**config.mk**
```make
export PLATFORM = asap7
export DESIGN_NAME = burst_rr_arbiter
export DESIGN_NICKNAME = d
export VERILOG_FILES = /design/src/rtl/burst_arb_pkg.sv /design/src/rtl/burst_rr_arbiter_rr_pick.sv /design/src/rtl/burst_rr_arbiter.sv
export SDC_FILE = /design/constraint.sdc
export NUM_CORES = 1
export LEC_CHECK = 0
export BUFFER_PORTS_ARGS = -buffer_cell BUFx4_ASAP7_75t_R
export CORE_UTILIZATION = 35
export CORNER = BC
export CTS_BUF_LIST = BUFx8_ASAP7_75t_R BUFx16f_ASAP7_75t_R
export CTS_CLUSTER_DIAMETER = 10
export CTS_CLUSTER_SIZE = 30
export DETAILED_ROUTE_END_ITERATION = 10
export PLACE_DENSITY_LB_ADDON = 0.08
export SYNTH_ARGS = -nofsm -noshare
export SYNTH_HDL_FRONTEND = slang
export SYNTH_HIERARCHICAL = 1
export SYNTH_MINIMUM_KEEP_SIZE = 0
export SYNTH_SLANG_ARGS = --single-unit
```
**constraint.sdc**
```tcl
# times in ps, capacitances in fF
create_clock -name clk -period 310 [get_ports clk]
set_clock_uncertainty 5 [all_clocks]
set_input_delay 46.5 -clock clk [delete_from_list [all_inputs] [get_ports clk]]
set_output_delay 46.5 -clock clk [all_outputs]
set_load 2 [all_outputs]
```
**src/rtl/burst_arb_pkg.sv**
```systemverilog
// Shared types for the burst-limited round-robin arbiter: FSM state,
// requester index and the default requester count.
package burst_arb_pkg;

  localparam int N_REQ_DEF = 4;

  typedef enum logic {
    IDLE  = 1'b0,
    OWNED = 1'b1
  } arb_state_e;

  typedef logic [1:0] req_idx_t;

endpackage

```
**src/rtl/burst_rr_arbiter_rr_pick.sv**
```systemverilog
// Rotating-priority picker: finds the first set request bit at or after ptr,
// wrapping modulo 4.
module rr_pick
  import burst_arb_pkg::*;
(
  input  logic [3:0] req,
  input  req_idx_t   ptr,
  output logic       found,
  output req_idx_t   idx
);

  always_comb begin
    req_idx_t cand;
    cand  = ptr;
    found = 1'b0;
    idx   = ptr;
    // Walk from the farthest offset down so the nearest requester wins last.
    for (int k = 3; k >= 0; k--) begin
      cand = ptr + req_idx_t'(k);
      if (req[cand]) begin
        found = 1'b1;
        idx   = cand;
      end
    end
  end

endmodule

```
**src/rtl/burst_rr_arbiter.sv**
```systemverilog
// Round-robin arbiter with registered one-hot grant and optional burst limit,
// enabled by defining BURST_RR_ARBITER_BURST_LIMIT_EN.
module burst_rr_arbiter
  import burst_arb_pkg::*;
#(
  parameter int N_REQ     = N_REQ_DEF,
  parameter int MAX_BURST = 8
) (
  input  logic             clk,
  input  logic             rst,
  input  logic [N_REQ-1:0] req,
  output logic [N_REQ-1:0] gnt,
  output logic [1:0]       gnt_id,
  output logic             busy,
  output logic             preempt
);

  if (N_REQ != 4 || MAX_BURST < 2 || MAX_BURST > 256) begin : g_param_check
    $error("burst_rr_arbiter: unsupported N_REQ or MAX_BURST");
  end

  arb_state_e       state_q;
  logic [N_REQ-1:0] gnt_q;
  req_idx_t         gnt_id_q;
  req_idx_t         ptr_q;
  logic             busy_q;
  logic             preempt_q;
  logic             pick_found;
  req_idx_t         pick_idx;

  rr_pick u_pick (
    .req   (req),
    .ptr   (ptr_q),
    .found (pick_found),
    .idx   (pick_idx)
  );

`ifdef BURST_RR_ARBITER_BURST_LIMIT_EN
  localparam int CNT_W = $clog2(MAX_BURST) + 1;

  logic [CNT_W-1:0] burst_cnt_q;
  logic [CNT_W-1:0] burst_cnt_d;
  logic             at_limit;

  // Saturating increment keeps the counter from ever wrapping.
  assign at_limit    = (burst_cnt_q == CNT_W'(MAX_BURST));
  assign burst_cnt_d = at_limit ? burst_cnt_q : burst_cnt_q + CNT_W'(1);
`endif

  always_ff @(posedge clk) begin
    if (rst) begin
      state_q   <= IDLE;
      gnt_q     <= '0;
      gnt_id_q  <= '0;
      busy_q    <= 1'b0;
      preempt_q <= 1'b0;
      ptr_q     <= '0;
`ifdef BURST_RR_ARBITER_BURST_LIMIT_EN
      burst_cnt_q <= '0;
`endif
    end else begin
      preempt_q <= 1'b0;
      case (state_q)
        IDLE: begin
          if (pick_found) begin
            state_q  <= OWNED;
            gnt_q    <= N_REQ'(1) << pick_idx;
            gnt_id_q <= pick_idx;
            busy_q   <= 1'b1;
            ptr_q    <= pick_idx + req_idx_t'(1);
`ifdef BURST_RR_ARBITER_BURST_LIMIT_EN
            burst_cnt_q <= CNT_W'(1);
`endif
          end
        end
        OWNED: begin
          // Release takes precedence over the burst limit: no preempt then.
          if (!req[gnt_id_q]) begin
            state_q <= IDLE;
            gnt_q   <= '0;
            busy_q  <= 1'b0;
          end
`ifdef BURST_RR_ARBITER_BURST_LIMIT_EN
          else if (at_limit) begin
            state_q   <= IDLE;
            gnt_q     <= '0;
            busy_q    <= 1'b0;
            preempt_q <= 1'b1;
          end else begin
            burst_cnt_q <= burst_cnt_d;
          end
`endif
        end
        default: begin
          state_q <= IDLE;
          gnt_q   <= '0;
          busy_q  <= 1'b0;
        end
      endcase
    end
  end

  assign gnt     = gnt_q;
  assign gnt_id  = gnt_id_q;
  assign busy    = busy_q;
  assign preempt = preempt_q;

endmodule

```
==> implementation parameters, run 1 <==
Parameter                              Value

Placement
  Post-DP HPWL ... between 100 and 150 µm
  Cell count after placement ... between 100 and 150
  Dpl cell area ... 11.5 µm²
  Number of buffers inserted by port buffering ... 12
  Weighted congestion at the end of routability-driven global placement ... approximately 0.47

Setup path
  Family with the most delay on the worst path ... compound AO/OA/AOI/OAI gates
  Peak per-stage delay on the critical path ... ~38 ps
  Required time at the worst-slack endpoint ... 329 ps
  Buffering stage count on the worst path with inverters included ... 3
  Startpoint-to-endpoint class of the critical path ... register to register
  Critical-path cell list ... INVx1 -> INVx3 -> AO21x1 -> AO221x1 -> OA21x2 -> INVx1 -> AO21x1 -> OA211x2
  Worst-path cell with the longest stage delay ... DFFHQNx1
  CP startpoint kind ... register
  Nature of the critical path endpoint ... register
  Crit-path max FO ... 4
  Endpoint arrival time on the critical path ... 200 ps

Global route
  GRT M3 Usage ... 8.32%
  Largest net degree at the start of global routing ... 11
  Global-route wire length before repair ... slightly below 300 µm
  Via count of the first global-routing pass ... between 600 and 700
  Global-route usage over all layers ... ~4.6%
  GR M4 Demand/Resource ... 1.71%
  Global routing usage on M2 ... under 10%
  Global-route layer with the greatest usage ... M2
  Global route overflow ... 0

STA
  Final setup violation count ... 0
  Max Freq ... 5500 MHz
  Pins Over Slew Limit ... 0
  Relative max-transition margin ... 80.3%
  Worst-Margin Slew ... approximately 63 ps
  RSZ-0062 raised after global routing ... no
  Final period demand of the worst path ... 182 ps
  Setup TNS ... 0 ps
  Final hold vios ... 0
  Final clock period utilization by the worst path ... between 50 and 60%

Die
  Initial cell density of the core ... approximately 36%
  Core area ... 26.9 µm²
  Die height ... 7.27 µm
  Die X ... 7.27 µm
  Standard-cell row count ... 19
  Die area ... 52.8 µm²
  # IOs ... 14

Route
  Drc violations ... 0
  Total wirelength of the detailed-routed design ... about 170 µm
  Number of search-and-repair iterations in the first detailed-routing pass ... 2
  Routed length on M4 ... 13 µm
  Average wire per cell in the routed design ... roughly 1.3 µm
  Total via count in the routed design ... around 680
  Mean number of vias per cell ... just over 5
  Total routed wire length on the M2 layer ... between 70 and 80 µm
  Starting DRC count in detailed routing ... 19
  Post-route antenna net violation count ... 0
  M3 wire len ... 78 µm

Power and ir drop
  Sw Ratio ... 29.1%
  Overall power ... 189 µW
  Internal power ... 134 µW
  Combinational group share of total power ... 33.7%
  Portion of total power attributed to the clock network ... 32.2%
  IR Drop Worst-Case VDD ... 0.00450 V
  Static Leakage ... 7.13 nW
  Switch Pwr ... 55.0 µW
  Total power per unit cell area ... around 16000 nW/µm²
  Sequential power share ... about a third

Run status
  Result of the run ... finished clean

Final layout
  Layout filler cell count ... 156
  Layout Nets ... a little over 100
  Design area ... 12.0 µm²
  Layout area overhead ... 24.0%
  Share of final-layout standard cells stronger than drive strength 1 ... 44.1%
  ANT cells ... 0
  Number of standard cells in the final layout excluding fillers ... 131
  Final core utilization ... around 45%

Synth
  Library cells used by synthesis ... 28
  Mapped Cells ... 83
  Total of warnings raised by yosys ... 33
  Post-synth top area cell ... DFFHQNx1
  Share of synthesized area occupied by flip-flops and latches ... between 30% and 40%
  Synth Net Count ... 89
  Portion of synthesized cell area occupied by the leading cell type ... 30.0%
  Dominant cells by area after synthesis ... DFFHQNx1, OA21x2, INVx1
  Synthesized area ... 9.71 µm²
  Number of register bits inferred by synthesis ... 10
  Mean instance size in the synthesized netlist ... 0.117 µm²

Clock tree
  Worst-path clk slew ... about 8.1 ps
  H-tree levels ... 1
  Later-pin clock latency in the skew report ... 32 ps
  Number of clock buffers inserted by TritonCTS ... 3
  CTS Sinks ... 10
  CTS tree ... built
  CTS-repair resized insts ... 0
  Buffer levels on the longest clock path ... 2
  Hold-fix buffers at CTS ... 0
  Post-CTS setup buffer count ... 0
  Clock tree root driver cell ... BUFx8

Run
  Max-capacitance violation count ... 0

Hold path
  Min-Delay Path Class ... input port to register
[per-layer routing]
metal	part of all wire, %	up-vias
M7	0	-
M6	0	0
M5	4.1	0
M4	7.6	8
M3	46	23
M2	42	353
M1	-	295
[power by group through the flow]
stage / registers (mW) / clock network (mW) / logic [mW]
6_report: 0.0646 / 0.0610 / 0.0639
5_1_grt: 0.0650 / 0.0639 / 0.0671
4_1_cts: 0.0647 / 0.0618 / 0.0645
3_5_place_dp: 0.0658 / 0 / 0.0642
3_3_place_gp: 0.0657 / 0 / 0.0643
2_1_floorplan: 0.0635 / 0 / 0.0552
[logic make-up (layout without fill, tap and decap cells)]
logic type,count (synthesis),in the layout,share of synthesized area [%]
flip-flops,10,10,30.0
buffers and inverters,23,33,14.6
AND/OR/NAND/NOR,22,22,23.6
AO/OA/AOI/OAI,27,27,31.4
other,1,1,0.450
[placed cells by master (no fill, tap or decap), drive strengths merged, types with 2 or more instances in the layout]
cell / n
NAND2: 5
BUF: 15
DFFHQN: 10
OR4: 6
NOR2: 5
AO22: 2
AOI21: 4
AND2: 5
AO21: 4
OA211: 4
INV: 18
OA21: 8
OAI21: 2
[stage by stage]
| step | hold slack (ps) | worst slack (ps) |
|---|---|---|
| final | 25.0 | 128 |
| after global routing | 26.2 | 121 |
| after CTS | 25.4 | 128 |
| after detailed placement | 38.5 | 112 |
| after global placement | 38.5 | 114 |
| after floorplan | 36.9 | 128 |
[sequential cells by signal, summed over array words and instances, names as in the netlist]
| register | count |
|---|---|
| gnt | 4 |
| gnt_id | 2 |
| busy | 1 |
| ptr_q | 2 |
| state_q | 1 |
[final timing paths]
path / startpoint / endpoint / slack (ps) / cells after the start
setup / recovery: ptr_q[0]$_SDFFE_PP0P_ / gnt[1]$_SDFFE_PP0P_ / 128 / 8
hold / removal: rst / ptr_q[0]$_SDFFE_PP0P_ / 25 / 2
setup reg to reg: ptr_q[0]$_SDFFE_PP0P_ / gnt[1]$_SDFFE_PP0P_ / 128 / 8
hold reg to reg: gnt[3]$_SDFFE_PP0P_ / gnt[3]$_SDFFE_PP0P_ / 38 / 2
[cells in the mapped netlist (all sizes together)]
master / instances
DFFHQN: 10
OA21: 8
TIELO: 1
OAI21: 2
OR4: 6
AND2: 5
AO22: 2
AO21: 4
NOR2: 5
AOI22: 1
INV: 18
NAND2: 5
BUF: 5
AND4: 1
OAI22: 1
AO221: 1
AOI21: 4
OA211: 4
[final cells by class]
type                       instances  area, µm²  share of cell area, %
clock buffer                       3      0.525                   4.36
inverter                          18      0.889                   7.38
multi-input combinational         49       5.34                   44.3
sequential                        10       2.92                   24.2
tap                               38       1.11                   9.20
tie                                1     0.0437                  0.363
timing repair buffer              12       1.22                   10.2
No activity file was read; power rests on OpenSTA's default activity.
==> inputs of run 2 (changes only) <==
ABC_AREA = 1   (was not set)
clock period = 170 ps   (was 310 ps; I/O delays follow)
==> implementation parameters, run 2 <==
Parameter                              Value

Synth
  Post-synth top area cell ... DFFHQNx1
  Total of warnings raised by yosys ... 33 (unchanged)
  Adder and majority cell fraction of the synthesized area ... 0% (unchanged)
  Share of synthesized area occupied by flip-flops and latches ... 21.7% (-8.3 points)
  Top cell types by occurrence after synthesis ... INVx1, NAND2x1, DFFHQNx1
  Mapped Cells ... 121 (+46%)
  Number of register bits inferred by synthesis ... 10 (unchanged)
  Library cells used by synthesis ... 25 (-11%)
  Xor and xnor fraction of the mapped netlist area ... 1.20% (+1.2 points)
  Fraction of the mapped netlist area in compound gates ... 20.0% (-11 points)
  Dominant cells by area after synthesis ... DFFHQNx1, NAND2x1, AOI21x1
  Synth async-reset ratio ... 0% (unchanged)
  Synthesized area ... 13.4 µm² (+38%)
  Most frequent cell after synthesis ... INVx1
  Mean instance size in the synthesized netlist ... 0.111 µm² (-5.2%)
  Main combinational cell family by area after synthesis ... simple AND/OR/NAND/NOR gates
  Portion of synthesized cell area occupied by the leading cell type ... 21.7% (-8.3 points)
  Synth Net Count ... 127 (+43%)
  Simple-gate area share of the yosys netlist ... 41.5% (+18 points)
  Most used flip-flop cell after synthesis ... DFFHQNx1

Global route
  Largest net degree at the start of global routing ... 7 (-4)
  Via count of the first global-routing pass ... 1053 (+58%)
  Global route overflow ... 0 (unchanged)
  Global-route wire length before repair ... 432 µm (+47%)
  Global-route usage over all layers ... 5.05% (+0.49 points)

Clock tree
  Buffer levels on the longest clock path ... 2 (unchanged)
  Later-pin clock latency in the skew report ... 32 ps (about the same)
  CTS Sinks ... 10 (unchanged)
  Clock tree root driver cell ... BUFx8
  CTS tree ... built
  Number of clock buffers inserted by TritonCTS ... 3 (unchanged)
  Worst-path clk slew ... 8 ps (about the same)
  H-tree levels ... 1 (unchanged)
  Hold-fix buffers at CTS ... 0 (unchanged)

Route
  Starting DRC count in detailed routing ... 5 (-14)
  Total via count in the routed design ... 995 (+47%)
  Routed length on M4 ... 8 µm (-38%)
  Drc violations ... 0 (unchanged)
  Post-route antenna net violation count ... 0 (unchanged)
  Total routed wire length on the M2 layer ... 97 µm (+35%)
  Average wire per cell in the routed design ... 1.18 µm (-9.9%)
  Mean number of vias per cell ... 4.85 (-6.4%)
  Number of search-and-repair iterations in the first detailed-routing pass ... 2 (unchanged)
  Total wirelength of the detailed-routed design ... 241 µm (+41%)
  M3 wire len ... 121 µm (+55%)

Final layout
  Layout area overhead ... 42.0%
  Layout filler cell count ... 217 (+39%)
  Multi-input gate area ... 8.70 µm² (+63%)
  Layout Nets ... 168 (+66%)
  ANT cells ... 0 (unchanged)
  Number of standard cells in the final layout excluding fillers ... 205 (+56%)
  Share of final-layout standard cells stronger than drive strength 1 ... 49.7% (+5.6 points)
  Area used by sequential logic in the layout ... 2.92 µm² (unchanged)
  Most common cell after layout, fill and taps aside ... BUFx3
  Flip-flop count of the largest register, all copies and words added ... 4 (unchanged)
  Commonest non-fill, non-tap cells in the layout ... BUFx3, INVx1, NAND2x1, BUFx4, DFFHQNx1

Die
  Core area ... 36.6 µm² (+36%)
  Standard-cell row count ... 22 (+3)
  Die area ... 67.1 µm² (+27%)
  Die X ... 8.19 µm (+13%)
  Die height ... 8.19 µm (+13%)
  Initial cell density of the core ... 36.7% (+0.55 points)
  # IOs ... 14 (unchanged)

Setup path
  CP startpoint kind ... register
  Endpoint arrival time on the critical path ... 244 ps (+43 ps)
  Peak per-stage delay on the critical path ... 39 ps (+2 ps)
  Critical-path cell list ... INVx2 -> BUFx6f -> NAND2x2 -> INVx2 -> OAI21x1 -> NAND2x2 -> INVx2 -> NAND2x1 -> OAI21x1 -> NAND2x2 -> INVx2 -> OR4x1 -> OA21x2 -> AOI21x1
  Required time at the worst-slack endpoint ... 188 ps (-140 ps)
  Critical Path Most Common Cell ... INVx2
  Nature of the critical path endpoint ... register
  Worst-path cell with the longest stage delay ... DFFHQNx1
  Startpoint-to-endpoint class of the critical path ... register to register
  Buffering stage count on the worst path with inverters included ... 5 (+2)
  Family with the most delay on the worst path ... simple AND/OR/NAND/NOR gates
  Crit-path max FO ... 5 (+1)

Placement
  Cell count after placement ... 198 (+55%)
  Post-DP HPWL ... 211 µm (+49%)
  Number of buffers inserted by port buffering ... 12 (unchanged)
  Weighted congestion at the end of routability-driven global placement ... 0.485 (+3.6%)

STA
  Max Freq ... 4430 MHz (-19%)
  Final setup violation count ... 10 (+10)
  Pins Over Slew Limit ... 0 (unchanged)
  Final period demand of the worst path ... 226 ps (+43.7 ps)
  RSZ-0062 raised after global routing ... yes
  Worst setup slack after layout ... -55.6 ps (-184 ps)
  Relative max-transition margin ... 83.4% (+3.2 points)
  Final clock period utilization by the worst path ... 133% (+74 points)
  Final hold vios ... 0 (unchanged)
  Worst-Margin Slew ... 53.0 ps (-10.1 ps)

Run
  Max-capacitance violation count ... 0 (unchanged)

Run status
  Result of the run ... finished with violations
  Violations in the final reports ... setup timing

Power and ir drop
  Switch Pwr ... 506 µW (+820%)
  Static Leakage ... 13.0 nW (+82%)
  Combinational group share of total power ... 72.6% (+39 points)
  IR Drop Worst-Case VDD ... 0.0137 V (+200%)
  Total power per unit cell area ... 61300 nW/µm² (+290%)
  Sw Ratio ... 43.3% (+14 points)
  Internal power ... 661 µW (+390%)
  Overall power ... 1.17 mW (+520%)
  Sequential power share ... 15.4% (-19 points)
  Portion of total power attributed to the clock network ... 12.1% (-20 points)

Hold path
  Min-Delay Path Class ... input port to register
==> run 2: power groups by stage <==
stage | registers (mW) | logic (mW) | clock network, mW
floorplan | 0.184 | 0.590 | 0
global placement | 0.182 | 0.790 | 0
detailed placement | 0.182 | 0.793 | 0
CTS | 0.180 | 0.834 | 0.142
global route | 0.181 | 0.888 | 0.146
finish | 0.179 | 0.847 | 0.141
==> run 2: per-stage QoR <==
stage,utilization [%],TNS [ps],cell area [µm²],hold slack [ps],setup WS (ps)
CTS,51.5,-478,18.8,2.90,-57.6
floorplan,-,-402,13.6,34.0,-58.5
global placement,48.7,-525,17.8,37.0,-60.8
finish,52.1,-470,19.0,3.07,-55.6
global route,52.1,-558,19.0,3.46,-65.6
detailed placement,48.7,-537,17.8,37.1,-63.3
==> run 2: logic make-up (layout without fill, tap and decap cells) <==
group | after synthesis | after routing
simple gates | 51 | 51
xor+xnor | 1 | 1
compound gates | 24 | 24
flops | 10 | 10
other cells | 1 | 1
buf+inv | 34 | 74
==> run 2: worst paths after layout <==
path	start	endpoint	slack [ps]	cells after the start
worst max-delay path	ptr_q[0]$_SDFFE_PP0P_	ptr_q[1]$_SDFFE_PP0P_	-56	14
worst min-delay path	rst	gnt[3]$_SDFFE_PP0P_	3	2
worst max register to register	ptr_q[0]$_SDFFE_PP0P_	ptr_q[1]$_SDFFE_PP0P_	-56	14
worst min register to register	ptr_q[1]$_SDFFE_PP0P_	ptr_q[1]$_SDFFE_PP0P_	46	2
==> run 2: routing by layer <==
metal,part of all wire [%],track usage [%]
M3,50,10.3
M7,0,0
M6,0,0
M2,40,10.2
M4,3.3,1.29
M5,5.8,2.77
==> run 2: timing repair <==
action,4_1_cts,5_1_grt
setup buffers,2,1
resized for setup,2,2
pin swaps,5,4
setup endpoints to repair,10,10
==> run 2: area by class of cell <==
| class | count | area share (%) |
|---|---|---|
| Sequential cell | 10 | 15.3 |
| Tap cell | 44 | 6.74 |
| Tie cell | 1 | 0.230 |
| Clock buffer | 4 | 3.68 |
| Multi-Input combinational cell | 76 | 45.7 |
| Inverter | 30 | 8.27 |
| Timing Repair Buffer | 40 | 20.1 |
==> inputs of run 3 (changes only) <==
SYNTH_HIERARCHICAL = not set   (was 1)
SYNTH_MINIMUM_KEEP_SIZE = not set   (was 0)
clock period = 204 ps   (was 170 ps; I/O delays follow)
==> implementation parameters, run 3 <==
Parameter                              Value

Run status
  Result of the run ... finished with violations
  Violations in the final reports ... setup timing

Synth
  Most used flip-flop cell after synthesis ... DFFHQNx1
  Synth Net Count ... 133 (+4.7%)
  Xor and xnor fraction of the mapped netlist area ... 1.14% (-0.053 points)
  Mapped Cells ... 127 (+5.0%)
  Library cells used by synthesis ... 22 (-12%)
  Total of warnings raised by yosys ... 1 (-97%)
  Top cell types by occurrence after synthesis ... NAND2x1, INVx1, AOI21x1
  Post-synth top area cell ... DFFHQNx1
  Fraction of the mapped netlist area in compound gates ... 29.9% (+9.9 points)
  Simple-gate area share of the yosys netlist ... 36.8% (-4.8 points)
  Synth async-reset ratio ... 0% (unchanged)
  Share of synthesized area occupied by flip-flops and latches ... 20.8% (-0.97 points)
  Main combinational cell family by area after synthesis ... simple AND/OR/NAND/NOR gates
  Adder and majority cell fraction of the synthesized area ... 0% (unchanged)
  Most frequent cell after synthesis ... NAND2x1
  Dominant cells by area after synthesis ... DFFHQNx1, NAND2x1, AOI21x1
  Synthesized area ... 14.0 µm² (+4.7%)
  Mean instance size in the synthesized netlist ... 0.111 µm² (-0.27%)
  Portion of synthesized cell area occupied by the leading cell type ... 20.8% (-0.97 points)
  Number of register bits inferred by synthesis ... 10 (unchanged)

Hold path
  Min-Delay Path Class ... input port to register
  Hold Path Cell Cnt ... 2 (unchanged)
  End point of the most critical hold path ... gnt_id[0]$_SDFFE_PP0P_
  Worst min-delay path startpoint ... rst

Setup path
  Required time at the worst-slack endpoint ... 225 ps (+37 ps)
  Nature of the critical path endpoint ... register
  Crit-path max FO ... 6 (+1)
  Critical-path cell list ... BUFx3 -> NOR2x2 -> NOR2x2 -> NOR2x1 -> NOR2x2 -> BUFx3 -> OAI21x1 -> NAND3x1 -> NAND2x1 -> NAND2x1 -> AND2x4
  Number of cells traversed by the worst register-to-register path ... 11 (-3)
  Reg2reg start ... ptr_q[0]$_SDFFE_PP0P_
  Buffering stage count on the worst path with inverters included ... 2 (-3)
  Worst reg2reg setup slack ... -13 ps (+42 ps)
  CP startpoint kind ... register
  Endpoint arrival time on the critical path ... 238 ps (-6 ps)
  Critical Path Most Common Cell ... NOR2x2
  Peak per-stage delay on the critical path ... 50 ps (+11 ps)
  Worst-path cell with the longest stage delay ... DFFHQNx2
  Family with the most delay on the worst path ... simple AND/OR/NAND/NOR gates
  Startpoint-to-endpoint class of the critical path ... register to register
  End of the worst register-to-register path ... ptr_q[0]$_SDFFE_PP0P_

STA
  Final period demand of the worst path ... 217 ps (-8.13 ps)
  Pins Over Slew Limit ... 0 (unchanged)
  Relative max-transition margin ... 83.2% (-0.24 points)
  Worst-Margin Slew ... 53.8 ps (+0.775 ps)
  Worst setup slack after layout ... -13.4 ps (+42.1 ps)
  Final hold vios ... 0 (unchanged)
  Final setup violation count ... 9 (-1)
  RSZ-0062 raised after global routing ... yes
  Max Freq ... 4600 MHz (+3.7%)
  Final clock period utilization by the worst path ... 107% (-26 points)

Power and ir drop
  Sequential power share ... 13.9% (-1.5 points)
  Internal power ... 586 µW (-11%)
  IR Drop Worst-Case VDD ... 0.0120 V (-13%)
  Static Leakage ... 13.1 nW (+0.89%)
  Switch Pwr ... 500 µW (-1.2%)
  Overall power ... 1.09 mW (-6.9%)
  Total power per unit cell area ... 53800 nW/µm² (-12%)
  Sw Ratio ... 46.0% (+2.7 points)
  Combinational group share of total power ... 75.2% (+2.6 points)
  Portion of total power attributed to the clock network ... 10.8% (-1.3 points)

Global route
  Global route overflow ... 0 (unchanged)
  Global-route usage over all layers ... 5.10% (+0.058 points)
  Global-route wire length before repair ... 444 µm (+2.8%)
  Via count of the first global-routing pass ... 1099 (+4.4%)
  Largest net degree at the start of global routing ... 8 (+1)

Die
  Die height ... 8.33 µm (+1.7%)
  Initial cell density of the core ... 36.1% (-0.59 points)
  Core area ... 38.9 µm² (+6.4%)
  Standard-cell row count ... 23 (+4.5%)
  Die area ... 69.4 µm² (+3.5%)
  # IOs ... 14 (unchanged)
  Die X ... 8.33 µm (+1.7%)

Route
  M3 wire len ... 134 µm (+11%)
  Number of search-and-repair iterations in the first detailed-routing pass ... 2 (unchanged)
  Average wire per cell in the routed design ... 1.18 µm (+0.28%)
  Starting DRC count in detailed routing ... 3 (-2)
  Drc violations ... 0 (unchanged)
  Total wirelength of the detailed-routed design ... 257 µm (+6.6%)
  Routed length on M4 ... 16 µm (+100%)
  Total via count in the routed design ... 1083 (+8.8%)
  Post-route antenna net violation count ... 0 (unchanged)
  Mean number of vias per cell ... 4.97 (+2.4%)
  Total routed wire length on the M2 layer ... 102 µm (+5.2%)

Final layout
  Number of standard cells in the final layout excluding fillers ... 218 (+6.3%)
  ANT cells ... 0 (unchanged)
  Layout Nets ... 179 (+6.5%)
  Area used by sequential logic in the layout ... 2.93 µm² (+0.50%)
  Layout area overhead ... 43.7%
  Flip-flop count of the largest register, all copies and words added ... 4 (unchanged)
  Layout filler cell count ... 233 (+7.4%)
  Share of final-layout standard cells stronger than drive strength 1 ... 47.1% (-2.6 points)
  Multi-input gate area ... 9.87 µm² (+13%)
  Most common cell after layout, fill and taps aside ... BUFx3
  Commonest non-fill, non-tap cells in the layout ... BUFx3, NAND2x1, INVx1, AOI21x1, BUFx4

Clock tree
  Later-pin clock latency in the skew report ... 32 ps (about the same)
  CTS Sinks ... 10 (unchanged)
  Hold-fix buffers at CTS ... 0 (unchanged)
  Number of clock buffers inserted by TritonCTS ... 3 (unchanged)
  H-tree levels ... 1 (unchanged)
  Clock tree root driver cell ... BUFx8
  Buffer levels on the longest clock path ... 2 (unchanged)
  Worst-path clk slew ... 9 ps (about the same)
  CTS tree ... built

Placement
  Weighted congestion at the end of routability-driven global placement ... 0.474 (-2.4%)
  Number of buffers inserted by port buffering ... 12 (unchanged)
  Cell count after placement ... 209 (+5.6%)
  Post-DP HPWL ... 234 µm (+11%)

Run
  Max-capacitance violation count ... 0 (unchanged)
run 3: changes by cell type after synthesis, moves of 2 or more:
cell     before  now
OA21x2        4    6
AOI21x1       9   16
NAND2x1      17   26
AO21x1        2    5
INVx2         5    2
OAI21x1       8   10
OR4x1         4    0
AND3x2        2    0
NAND3x1       5    2
NAND2x2       6    2
NOR2x2        4    7
INVx1        23   19
run 3: metal layers:
layer / global-route usage [%] / share of wire, % / vias up
M1: - / - / 483
M2: 10.4 / 40 / 564
M3: 11.1 / 52 / 26
M4: 2.18 / 6.2 / 10
M5: 0.953 / 1.9 / 0
M6: 0 / 0 / 0
M7: 0 / 0 / -
run 3: cell families after synthesis:
kind of cell    count (synthesis)
buf+inv                        27
flops                          10
xor+xnor                        1
other cells                     1
simple gates                   50
compound gates                 38
run 3: what timing repair did:
item / CTS / global route
resized for setup: 3 / 3
setup endpoints to repair: 9 / 10
pin swaps: 4 / 4
setup buffers: 3 / 2
run 3: how the worst max path moves through the flow:
stage | cells past startpoint | startpoint | end | slack [ps]
after global placement | 10 | ptr_q[0]$_SDFFE_PP0P_ | gnt_id[1]$_SDFFE_PP0P_ | -15
after CTS | 10 | ptr_q[0]$_SDFFE_PP0P_ | gnt_id[1]$_SDFFE_PP0P_ | -13
final | 11 | ptr_q[0]$_SDFFE_PP0P_ | ptr_q[0]$_SDFFE_PP0P_ | -13
after global routing | 10 | ptr_q[0]$_SDFFE_PP0P_ | gnt_id[1]$_SDFFE_PP0P_ | -19
after floorplan | 10 | ptr_q[0]$_SDFFE_PP0P_ | gnt_id[1]$_SDFFE_PP0P_ | -17
after detailed placement | 10 | ptr_q[0]$_SDFFE_PP0P_ | gnt_id[1]$_SDFFE_PP0P_ | -19
run 3: final cells by class:
class	count	area share (%)
sequential	10	14.5
tie	1	0.217
timing repair buffer	45	20.7
inverter	23	5.56
multi-input combinational	89	48.9
tap	46	6.65
clock buffer	4	3.47
run 3: power by group through the flow:
stage / Clock [mW] / Sequential, mW / Combinational [mW]
2_1_floorplan: 0 / 0.150 / 0.575
3_3_place_gp: 0 / 0.153 / 0.771
3_5_place_dp: 0 / 0.154 / 0.773
4_1_cts: 0.119 / 0.152 / 0.805
5_1_grt: 0.122 / 0.154 / 0.853
6_report: 0.118 / 0.151 / 0.817
run 3: stage by stage:
step | utilization, % | worst slack (ps) | instance area, µm² | hold slack [ps] | setup TNS, ps
detailed placement | 48.1 | -18.8 | 18.7 | 42.8 | -129
global placement | 48.1 | -15.5 | 18.7 | 42.7 | -104
global route | 51.9 | -18.9 | 20.2 | 9.27 | -132
floorplan | - | -17.2 | 14.1 | 40.1 | -90.3
finish | 51.9 | -13.4 | 20.2 | 8.65 | -75.4
CTS | 51.0 | -13.3 | 19.8 | 8.96 | -87.3
